File: config.mk
export PLATFORM = asap7
export DESIGN_NAME = program_counter_flat
export DESIGN_NICKNAME = d
export VERILOG_FILES = /design/src/rtl/program_counter_if.sv /design/src/rtl/program_counter.sv /design/src/flat_wrapper.sv
export SDC_FILE = /design/constraint.sdc
export NUM_CORES = 1
export LEC_CHECK = 0
export BUFFER_PORTS_ARGS = -buffer_cell BUFx2_ASAP7_75t_R
export CAP_MARGIN = 20
export CORE_MARGIN = 1
export CORE_UTILIZATION = 35
export CORNER = TC
export DETAILED_ROUTE_END_ITERATION = 6
export PLACE_DENSITY_LB_ADDON = 0.3
export SETUP_SLACK_MARGIN = 2.0
export SLEW_MARGIN = 20
export SYNTH_ARGS = -nofsm -noshare
export SYNTH_HDL_FRONTEND = slang
export SYNTH_SLANG_ARGS = --single-unit
File: constraint.sdc
# times in ps, capacitances in fF
create_clock -name clk -period 380 [get_ports clk]
set_clock_uncertainty 20 [all_clocks]
set_input_delay 38 -clock clk [delete_from_list [all_inputs] [get_ports clk]]
set_output_delay 38 -clock clk [all_outputs]
set_load 2 [all_outputs]
File: src/rtl/program_counter_if.sv
// Control/data bundle between the jump-select stage and the program counter.
// The master drives the jump target and controls; the slave returns address and halt status.
interface program_counter_if #(
    parameter int unsigned WIDTH = 16
);
    logic [WIDTH-1:0] in;
    logic             load;
    logic             inc;
    logic             stall;
    logic [WIDTH-1:0] out;
    logic             halted;

    modport master (
        output in, load, inc, stall,
        input  out, halted
    );

    modport slave (
        input  in, load, inc, stall,
        output out, halted
    );
endinterface

File: src/rtl/program_counter.sv
// Hack CPU program counter: hold / increment / load with priority, plus a sticky
// detector for the end-of-program tight loop (repeated jumps to the same nearby target).
module program_counter #(
    parameter int unsigned WIDTH      = 16,
    parameter int unsigned HALT_COUNT = 4
) (
    input  logic              clk,
    input  logic              reset,
    program_counter_if.slave  bus
);
    localparam logic [7:0] HALT_CNT = 8'(HALT_COUNT);

    logic [WIDTH-1:0] out_q, out_d;
    logic [WIDTH-1:0] last_target_q, last_target_d;
    logic [7:0]       repeat_cnt_q, repeat_cnt_d;
    logic             halted_q, halted_d;
    logic             tight;

    // A jump is tight when it targets the current address or the one just before it.
    assign tight = (bus.in == out_q) || (bus.in == out_q - WIDTH'(1));

    always_comb begin
        out_d         = out_q;
        last_target_d = last_target_q;
        repeat_cnt_d  = repeat_cnt_q;
        halted_d      = halted_q;
        if (!bus.stall) begin
            if (bus.load) begin
                out_d = bus.in;
                if (tight) begin
                    if (bus.in == last_target_q && repeat_cnt_q != 8'd0) begin
                        if (repeat_cnt_q < HALT_CNT)
                            repeat_cnt_d = repeat_cnt_q + 8'd1;
                    end else begin
                        last_target_d = bus.in;
                        repeat_cnt_d  = 8'd1;
                    end
                end else begin
                    repeat_cnt_d = 8'd0;
                end
                if (repeat_cnt_d == HALT_CNT)
                    halted_d = 1'b1;
            end else if (bus.inc) begin
                out_d = out_q + WIDTH'(1);
            end
        end
    end

    always_ff @(posedge clk) begin
        if (reset) begin
            out_q         <= '0;
            last_target_q <= '0;
            repeat_cnt_q  <= '0;
            halted_q      <= 1'b0;
        end else begin
            out_q         <= out_d;
            last_target_q <= last_target_d;
            repeat_cnt_q  <= repeat_cnt_d;
            halted_q      <= halted_d;
        end
    end

    assign bus.out    = out_q;
    assign bus.halted = halted_q;
endmodule

File: src/flat_wrapper.sv
// flat-port wrapper written by rule: the top's interface ports become plain ports
module program_counter_flat 
#(
    parameter int unsigned WIDTH      = 16,
    parameter int unsigned HALT_COUNT = 4
)
  (clk, reset, bus_in, bus_load, bus_inc, bus_stall, bus_out, bus_halted);
  program_counter_if #(.WIDTH(WIDTH)) bus_i ();
  input  logic clk;
  input  logic reset;
  input wire logic [$bits(bus_i.in)-1:0] bus_in;
  input wire logic [$bits(bus_i.load)-1:0] bus_load;
  input wire logic [$bits(bus_i.inc)-1:0] bus_inc;
  input wire logic [$bits(bus_i.stall)-1:0] bus_stall;
  output wire logic [$bits(bus_i.out)-1:0] bus_out;
  output wire logic [$bits(bus_i.halted)-1:0] bus_halted;
  assign bus_i.in = bus_in;
  assign bus_i.load = bus_load;
  assign bus_i.inc = bus_inc;
  assign bus_i.stall = bus_stall;
  assign bus_out = bus_i.out;
  assign bus_halted = bus_i.halted;
  program_counter #(.WIDTH(WIDTH), .HALT_COUNT(HALT_COUNT)) u_core (.clk(clk), .reset(reset), .bus(bus_i));
endmodule
==> out/qor.yml, run 1 <==
outcome: "finished, violations left"
failed_checks: "negative setup slack"
ff2ff_setup_slack_ps: -16
grt_usage_pct: 7.28
setup_ws_ps: -15.8
clock-sinks: 41
grt_max_degree: 25
rsz0062_at_grt: "true"
gp_congestion: 0.539
power_frac_comb_pct: 31.6
drtIter0Drc: 51
initial_core_util_pct: 35.8
overflow: 0
hpwl_um: 858
totalWireLength_um: 1090
fin_area_um2: 54.2
drtAntennaViolNets: 0
post-route-util_pct: 41.7
p_int_uw: 213
required_ps: 408
start_kind: "flop"
io_pins: 38
clkTransAtPathRegs_ps: 30
portBuffers: 37
whs_ps: 7.12
whs_endpoint: "u_core.bus.out[14]$_SDFFE_PP0P_"
pwr-share-clk_pct: 26.3
synth_largest_area_cell: "DFFHQNx1"
seqPwrFrac_pct: 42.1
area_delta_synth_final_pct: 16.6
dieArea_um2: 183
layout_common_cells: "INVx1 (48), DFFHQNx1 (41), BUFx2 (38)"
min_from: "bus_in[14]"
synth_top_area_share_pct: 25.7
avgRoutedWirePerCell_um: 2.15
post-route-min-period_ps: 396
die_y_um: 13.5
synthesis.nets: 389
clock.fmax_ghz: 2.53
drtPass1Iterations: 4
synth.avg_cell_area_um2: 0.126
swShare_pct: 32.8
synth_comb_area_leader: "compound AO/OA/AOI/OAI gates"
worstSkewPairLatency_ps: 60
die_x_um: 13.5
yosysSeqAreaShare_pct: 25.7
core_um2: 130
drive_gt1_share_pct: 41.9
netlist_instances: 368
antenna_cells: 0
switchingPower_uw: 104
relSlewSlack_pct: 64.6
synth-compound-area-share_pct: 25.9
crit_type: "reg2reg"
yosys.area_share.simple_pct: 23.7
rows: 42
path_max_fanout: 6
routed_via_density: 7.07
dp.cells: 498
final_common_cell: "INVx1"
yosysUniqueCellTypes: 34
route.m4.wl_um: 75
drv_slew: 0
ys.flop_type: "DFFHQNx1"
clock_path_buffers: 2
hold_path_depth: 3
r2r_start: "u_core.bus.out[4]$_SDFFE_PP0P_"
final_hold_viol_count: 0
cts_tree: "built"
grt_pass1_vias: 3298
ir_worst_vdd_uv: 1950
fin_nets: 445
power_uw: 317
wl_m2_um: 438
reg2regPathDepth: 8
fillCellCount: 665
dr_total_vias: 3597
cts-root-buf: "BUFx4"
instances_no_fill: 509
cts-htree-levels: 2
grt_pass1_wl_um: 1660
ys_ff_latch: 41
worstReg2RegEnd: "u_core.repeat_cnt_q[6]$_SDFFE_PP0P_"
maxCapViolCount: 0
async_flop_share_pct: 0
drcViolationCount: 0
fin_crit_sh_pct: 104
p_leak_uw: 0.0462
wl_m3_um: 539
synth_area_leaders: "DFFHQNx1 (26%), XNOR2x2 (7.9%), AOI221x1 (7.0%)"
yosys_warnings: 1
final-setup-viol-count: 20
worstPathArrival_ps: 424
synth_xor_area_share_pct: 14.5
worst_pin_slew_ps: 113
synth-adder-area-share_pct: 0
p_per_area_mw_per_mm2: 5850
critical_path.endpoint_type: "flop"
netlist_area_um2: 46.5
numCtsBuffers: 5
hold_path.class: "in2reg"
postPlaceCellArea_um2: 52.5
Yosys cell counts, types with 2 or more instances:
cell type,number
NAND3x1,3
INVx1,48
DFFHQNx1,41
BUFx2,20
AO22x1,8
AND5x1,3
XOR2x2,19
OR5x1,3
OAI21x1,6
BUFx6f,5
AND4x1,10
AOI21x1,8
OR2x2,3
XNOR2x2,23
NOR2x1,11
AO32x1,5
AND2x2,17
AOI221x1,16
OA211x2,8
AO21x1,24
OR3x1,7
NAND2x1,13
BUFx3,2
OR4x1,15
OA21x2,15
AND3x1,27
worst max-delay path by stage:
| stage | depth (start not counted) | to | startpoint |
|---|---|---|---|
| after floorplan | 11 | u_core.last_target_q[1]$_SDFFE_PP0P_ | u_core.bus.out[2]$_SDFFE_PP0P_ |
| after global placement | 8 | u_core.repeat_cnt_q[3]$_SDFFE_PP0P_ | u_core.bus.out[4]$_SDFFE_PP0P_ |
| after detailed placement | 9 | u_core.repeat_cnt_q[7]$_SDFFE_PP0P_ | u_core.bus.out[0]$_SDFFE_PP0P_ |
| after CTS | 8 | u_core.last_target_q[10]$_SDFFE_PP0P_ | u_core.bus.out[4]$_SDFFE_PP0P_ |
| after global routing | 8 | u_core.last_target_q[3]$_SDFFE_PP0P_ | u_core.bus.out[4]$_SDFFE_PP0P_ |
| final | 8 | u_core.repeat_cnt_q[6]$_SDFFE_PP0P_ | u_core.bus.out[4]$_SDFFE_PP0P_ |
stage by stage:
stage	setup TNS, ps	setup slack (ps)
floorplan	-85.1	-8.12
global placement	-31.0	-2.78
detailed placement	-106	-7.74
CTS	-190	-13.0
global route	-360	-21.1
finish	-267	-15.8
logic make-up after synthesis:
kind of cell | Yosys count
simple gates | 114
compound gates | 95
buf+inv | 76
xor+xnor | 42
flops | 41
sequential cells by signal, indices dropped and copies added, names as in the netlist:
register / flops
u_core.repeat_cnt_q: 8
u_core.last_target_q: 16
u_core.bus.halted: 1
u_core.bus.out: 16
area by class of cell:
class / instances / area (µm²) / share of cell area, %
Multi-Input combinational cell: 251 / 29.9 / 55.1
Timing Repair Buffer: 77 / 6.53 / 12.1
Inverter: 48 / 2.10 / 3.88
Sequential cell: 41 / 12.0 / 22.1
Clock buffer: 5 / 0.510 / 0.942
Tap cell: 84 / 2.45 / 4.52
Clock inverter: 3 / 0.758 / 1.40
metal layers:
metal / vias to the layer above / GRT usage, % / part of all wire [%]
M1: 1407 / - / -
M2: 1968 / 17.1 / 40
M3: 184 / 14.8 / 49
M4: 38 / 1.08 / 6.9
M5: 0 / 2.22 / 3.6
M6: 0 / 0 / 0
M7: - / 0 / 0
worst max-delay path: stages, from the launching register on:
cell and delay [ps]:
DFFHQNx1 70, AND5x2 55, AND4x1 36, XNOR2x2 36
AO211x2 22, OR5x1 59, BUFx3 30, AOI211x1 23
OA21x2 31
repair_timing:
action | CTS | global route
setup endpoints to repair | 23 | 25
gates resized for setup | 1 | 4
gates cloned | 0 | 0
setup buffers | 1 | 1
pin swaps | 0 | 10
endpoints found under the hold margin | 1 | 0
hold buffers | 1 | 0
power groups by stage:
stage | combinational, µW | sequential, µW | clock (µW)
after floorplan | 76.7 | 139 | 0
after global placement | 97.2 | 139 | 0
after detailed placement | 97.8 | 139 | 0
after CTS | 98.7 | 133 | 84.9
after global routing | 104 | 134 | 88.2
final | 100 | 133 | 83.3
No activity file was read; power rests on OpenSTA's default activity.
==> run 2, diff against run 1 <==
--- a/config.mk
+++ b/config.mk
@@ -10,8 +10,10 @@
 export CORE_MARGIN = 1
 export CORE_UTILIZATION = 35
 export CORNER = TC
+export CTS_CLUSTER_DIAMETER = 8
 export DETAILED_ROUTE_END_ITERATION = 6
 export PLACE_DENSITY_LB_ADDON = 0.3
+export REMOVE_ABC_BUFFERS = 1
 export SETUP_SLACK_MARGIN = 2.0
 export SLEW_MARGIN = 20
 export SYNTH_ARGS = -nofsm -noshare
==> out/qor.yml, run 2 (synthesis results as in run 1) <==
clock-sinks: 41  # unchanged
drtIter0Drc: 60  # +18%
pre_cts_ws_ps: 0.160  # +7.90 ps
post-route-min-period_ps: 387  # -8.75 ps
crit_end: "u_core.last_target_q[3]$_SDFFE_PP0P_"
path_max_fanout: 16  # +10
clkTransAtPathRegs_ps: 27  # -3 ps
cts_tree: "built"
core_um2: 130  # unchanged
grt_pass1_vias: 3323  # +0.76%
ff2ff_setup_slack_ps: -7  # +9 ps
cts-root-buf: "BUFx4"
start_kind: "flop"
fin_crit_sh_pct: 102  # -2.3 points
drcViolationCount: 0  # unchanged
multi_input_area_um2: 29.8  # -0.34%
dr_total_vias: 3534  # -1.8%
r2r_start: "u_core.bus.out[2]$_SDFFE_PP0P_"
setup_ws_ps: -7.03  # +8.75 ps
dp.cells: 498  # unchanged
io_pins: 38  # unchanged
cp-startpoint: "u_core.bus.out[2]$_SDFFE_PP0P_"
clock_path_buffers: 2  # unchanged
hold_path.class: "in2reg"
hpwl_um: 791  # -7.8%
die_y_um: 13.5  # unchanged
rsz0062_at_grt: "true"
area_delta_synth_final_pct: 16.0
numCtsBuffers: 5  # unchanged
worstPathArrival_ps: 419  # -6 ps
layout_common_cells: "INVx1 (48), DFFHQNx1 (41), BUFx2 (40)"
maxCapViolCount: 0  # unchanged
outcome: "finished, violations left"
initial_core_util_pct: 35.8  # unchanged
routed_via_density: 6.92  # -2.1%
crit_type: "reg2reg"
drtPass1Iterations: 4  # unchanged
final_hold_viol_count: 0  # unchanged
worst_pin_slew_ps: 116  # +3.26 ps
portBuffers: 37  # unchanged
critical_path.endpoint_type: "flop"
die_x_um: 13.5  # unchanged
drtAntennaViolNets: 0  # unchanged
grt_pass1_wl_um: 1590  # -4.4%
gp_congestion: 0.562  # +4.3%
avgRoutedWirePerCell_um: 1.97  # -8.1%
final-setup-viol-count: 16  # -20%
reg2regPathDepth: 8  # unchanged
failed_checks: "negative setup slack"
dieArea_um2: 183  # unchanged
required_ps: 412  # +3 ps
rows: 42  # unchanged
fillCellCount: 662  # -0.45%
totalWireLength_um: 1010  # -7.7%
worstReg2RegEnd: "u_core.last_target_q[3]$_SDFFE_PP0P_"
drv_slew: 0  # unchanged
grt_max_degree: 21  # -16%
layout.area.seq_um2: 12.0  # unchanged
drive_gt1_share_pct: 41.2  # -0.66 points
p_leak_uw: 0.0459  # -0.62%
grt_usage_pct: 6.84  # -0.45 points
cts-htree-levels: 2  # unchanged
fin_nets: 447  # +0.45%
relSlewSlack_pct: 63.6  # -1.0 points
ir_worst_vdd_uv: 1570  # -20%
clock.fmax_ghz: 2.58  # +2.3%
whs_ps: 7.71  # +0.592 ps
p_per_area_mw_per_mm2: 6200  # +6.0%
instances_no_fill: 511  # +0.39%
overflow: 0  # unchanged
worstSkewPairLatency_ps: 59  # -2 ps
final_common_cell: "INVx1"
antenna_cells: 0  # unchanged
## run 2: changes by cell type in the layout (fill, tap and decap cells not counted), sizes merged
cell | before | now
BUF | 82 | 86
CKINVDC | 2 | 0
## run 2: metal layers
layer	up-vias	global-route usage, %	wire length, µm
M7	-	0	0
M6	0	0	0
M5	0	1.48	27
M4	24	1.81	60
M3	133	13.9	499
M2	1966	15.9	421
M1	1411	-	-
## run 2: worst max-delay path, stage by stage (launching register included)
cell and delay (ps):
DFFHQNx1 67, AND5x2 53, AND4x1 38, XNOR2x2 37, AO211x2 23, OR5x1 52, NAND2x1 33, BUFx6f 35
AOI221x1 19
## run 2: repair_timing
action / in CTS / in global routing
hold buffers: 3 / 0
hold endpoints to repair: 2 / 0
pin swaps: 0 / 5
setup buffers: 1 / 1
setup endpoints to repair: 19 / 25
resized for setup: 0 / 1
## run 2: report_power, final
part	internal (µW)	total [µW]	switching, µW
clock	55.9	102	46.0
combinational	52.3	99.0	46.7
sequential	130	133	2.93
total	239	334	95.6
## run 2: worst min path at each step
stage	startpoint	end	slack [ps]	cells after the start
after global routing	bus_in[14]	u_core.bus.out[14]$_SDFFE_PP0P_	8	3
after floorplan	reset	u_core.bus.halted$_SDFFE_PP0P_	13	1
final	bus_in[14]	u_core.bus.out[14]$_SDFFE_PP0P_	8	3
after CTS	bus_in[14]	u_core.bus.out[14]$_SDFFE_PP0P_	8	3
after global placement	u_core.bus.halted$_SDFFE_PP0P_	u_core.bus.halted$_SDFFE_PP0P_	34	1
after detailed placement	u_core.bus.halted$_SDFFE_PP0P_	u_core.bus.halted$_SDFFE_PP0P_	35	1
## run 2: layout make-up
class	instances	share of cell area, %
multi-input cells	251	55.2
flip-flops and latches	41	22.2
repair buffers	79	12.0
well taps	84	4.55
inverters	48	3.90
clock buffers	7	1.98
clock inverters	1	0.135
## run 2: stage by stage
stage | utilization [%] | setup TNS, ps | total power [µW] | area (µm²)
detailed placement | 40.3 | 0 | 237 | 52.3
floorplan | - | -1397 | 206 | 43.8
finish | 41.5 | -89.9 | 334 | 53.9
global placement | 40.3 | 0 | 236 | 52.3
CTS | 41.4 | -53.0 | 335 | 53.8
global route | 41.5 | -259 | 344 | 53.9
==> run 3, diff against run 2 <==
--- a/config.mk
+++ b/config.mk
@@ -12,7 +12,6 @@
 export CORNER = TC
 export CTS_CLUSTER_DIAMETER = 8
 export DETAILED_ROUTE_END_ITERATION = 6
-export PLACE_DENSITY_LB_ADDON = 0.3
 export REMOVE_ABC_BUFFERS = 1
 export SETUP_SLACK_MARGIN = 2.0
 export SLEW_MARGIN = 20
==> out/qor.yml, run 3 (synthesis results as in run 1) <==
outcome: "finished, violations left"
failed_checks: "negative setup slack"
worstPathArrival_ps: 418  # about the same
grt_max_degree: 25  # +19%
portBuffers: 37  # unchanged
ir_worst_vdd_uv: 1440  # -7.9%
crit_type: "reg2reg"
avgRoutedWirePerCell_um: 2.00  # +1.5%
final-setup-viol-count: 20  # +4
clock_path_buffers: 2  # unchanged
wl_m2_um: 403  # -4.3%
drive_gt1_share_pct: 41.7  # +0.47 points
hold_path.class: "in2reg"
maxCapViolCount: 0  # unchanged
layout_common_cells: "INVx1 (48), DFFHQNx1 (41), BUFx2 (38)"
area_delta_synth_final_pct: 16.1  # about the same
routed_via_density: 6.96  # +0.68%
dieArea_um2: 183  # unchanged
grt_pass1_wl_um: 1630  # +2.3%
cts_tree: "built"
required_ps: 412  # about the same
path_max_fanout: 8  # -8
start_kind: "flop"
worstSkewPairLatency_ps: 58  # about the same
die_y_um: 13.5  # unchanged
relSlewSlack_pct: 62.1  # -1.6 points
fin_crit_sh_pct: 102  # -0.28 points
fin_nets: 448  # +0.22%
totalWireLength_um: 1020  # +1.5%
final_hold_viol_count: 0  # unchanged
drtIter0Drc: 29  # -52%
clock-sinks: 41  # unchanged
critical_path.endpoint_type: "flop"
clkTransAtPathRegs_ps: 24  # -3 ps
grt_pass1_vias: 3394  # +2.1%
multi_input_area_um2: 29.8  # +0.24%
route.m4.wl_um: 82  # +37%
cts-root-buf: "BUFx4"
grt_usage_pct: 7.11  # +0.28 points
gp_congestion: 0.567  # +0.84%
cts-htree-levels: 2  # unchanged
post-route-min-period_ps: 386  # -1.08 ps
drtPass1Iterations: 4  # unchanged
wl_m3_um: 505  # +1.2%
hpwl_um: 791  # about the same
setup_ws_ps: -5.95  # +1.08 ps
rows: 42  # unchanged
rsz0062_at_grt: "true"
die_x_um: 13.5  # unchanged
overflow: 0  # unchanged
fillCellCount: 635  # -4.1%
io_pins: 38  # unchanged
power_uw: 311  # -7.0%
pre_cts_ws_ps: -3.45  # -3.61 ps
core_um2: 130  # unchanged
drcViolationCount: 0  # unchanged
dr_total_vias: 3558  # +0.68%
numCtsBuffers: 5  # unchanged
antenna_cells: 0  # unchanged
initial_core_util_pct: 35.8  # unchanged
p_per_area_mw_per_mm2: 5770  # -7.0%
drv_slew: 0  # unchanged
clock.fmax_ghz: 2.59  # +0.28%
drtAntennaViolNets: 0  # unchanged
post-route-util_pct: 41.5  # about the same
layout.area.seq_um2: 12.0  # unchanged
worst_pin_slew_ps: 121  # +4.97 ps
p_leak_uw: 0.0470  # +2.4%
final_common_cell: "INVx1"
## run 3: path summary, 6_finish.rpt
| path | startpoint | to | slack (ps) | cells past startpoint |
|---|---|---|---|---|
| min | bus_in[14] | u_core.bus.out[14]$_SDFFE_PP0P_ | 9 | 3 |
| max | u_core.bus.out[1]$_SDFFE_PP0P_ | u_core.last_target_q[15]$_SDFFE_PP0P_ | -6 | 10 |
| max reg2reg | u_core.bus.out[1]$_SDFFE_PP0P_ | u_core.last_target_q[15]$_SDFFE_PP0P_ | -6 | 10 |
| min reg2reg | u_core.bus.halted$_SDFFE_PP0P_ | u_core.bus.halted$_SDFFE_PP0P_ | 35 | 1 |
## run 3: per-layer routing
| layer | GRT usage, % | part of all wire, % | up-vias |
|---|---|---|---|
| M1 | - | - | 1412 |
| M2 | 15.8 | 39 | 1943 |
| M3 | 14.4 | 49 | 173 |
| M4 | 2.21 | 8.0 | 30 |
| M5 | 2.10 | 3.1 | 0 |
| M6 | 0 | 0 | 0 |
| M7 | 0 | 0 | - |
## run 3: through the flow
stage                     cells  TNS, ps  instance area (µm²)  hold slack [ps]
final                       511    -85.8                 53.9             8.91
after global routing        511     -342                 53.9             7.88
after CTS                   509    -48.2                 53.7             6.82
after detailed placement    498    -32.8                 52.4             35.7
after global placement      498        0                 52.4             33.8
after floorplan             340    -1397                 43.8             12.7
## run 3: final cells by class
type                    instances  share of cell area [%]
flip-flops and latches         41                    22.2
multi-input cells             251                    55.3
clock inverters                 1                   0.135
well taps                      84                    4.54
repair buffers                 80                    12.6
inverters                      48                    3.89
clock buffers                   6                    1.32
## run 3: worst max-delay path: stages, from the launching register on
cell and delay [ps]:
DFFHQNx1 64, BUFx3 25, AND4x1 32, XNOR2x2 36, OR5x1 40, AO211x2 25
OR5x1 47, BUFx3 26, NAND2x2 23, BUFx6f 28, AOI221x1 15
## run 3: power by group
part / internal, µW / switching, µW / leakage, µW / total [µW]
Sequential: 130 / 2.71 / 0.00904 / 133
Clock: 36.0 / 44.0 / 0.000981 / 80.1
Combinational: 51.2 / 46.4 / 0.0370 / 97.7
Total: 218 / 93.2 / 0.0470 / 311
## run 3: timing repair
action / 4_1_cts / 5_1_grt
hold buffers: 1 / 0
setup buffers: 2 / 1
pin swaps: 1 / 5
resized for setup: 4 / 4
setup endpoints to repair: 23 / 27
endpoints found under the hold margin: 1 / 0
cloned: 1 / 1
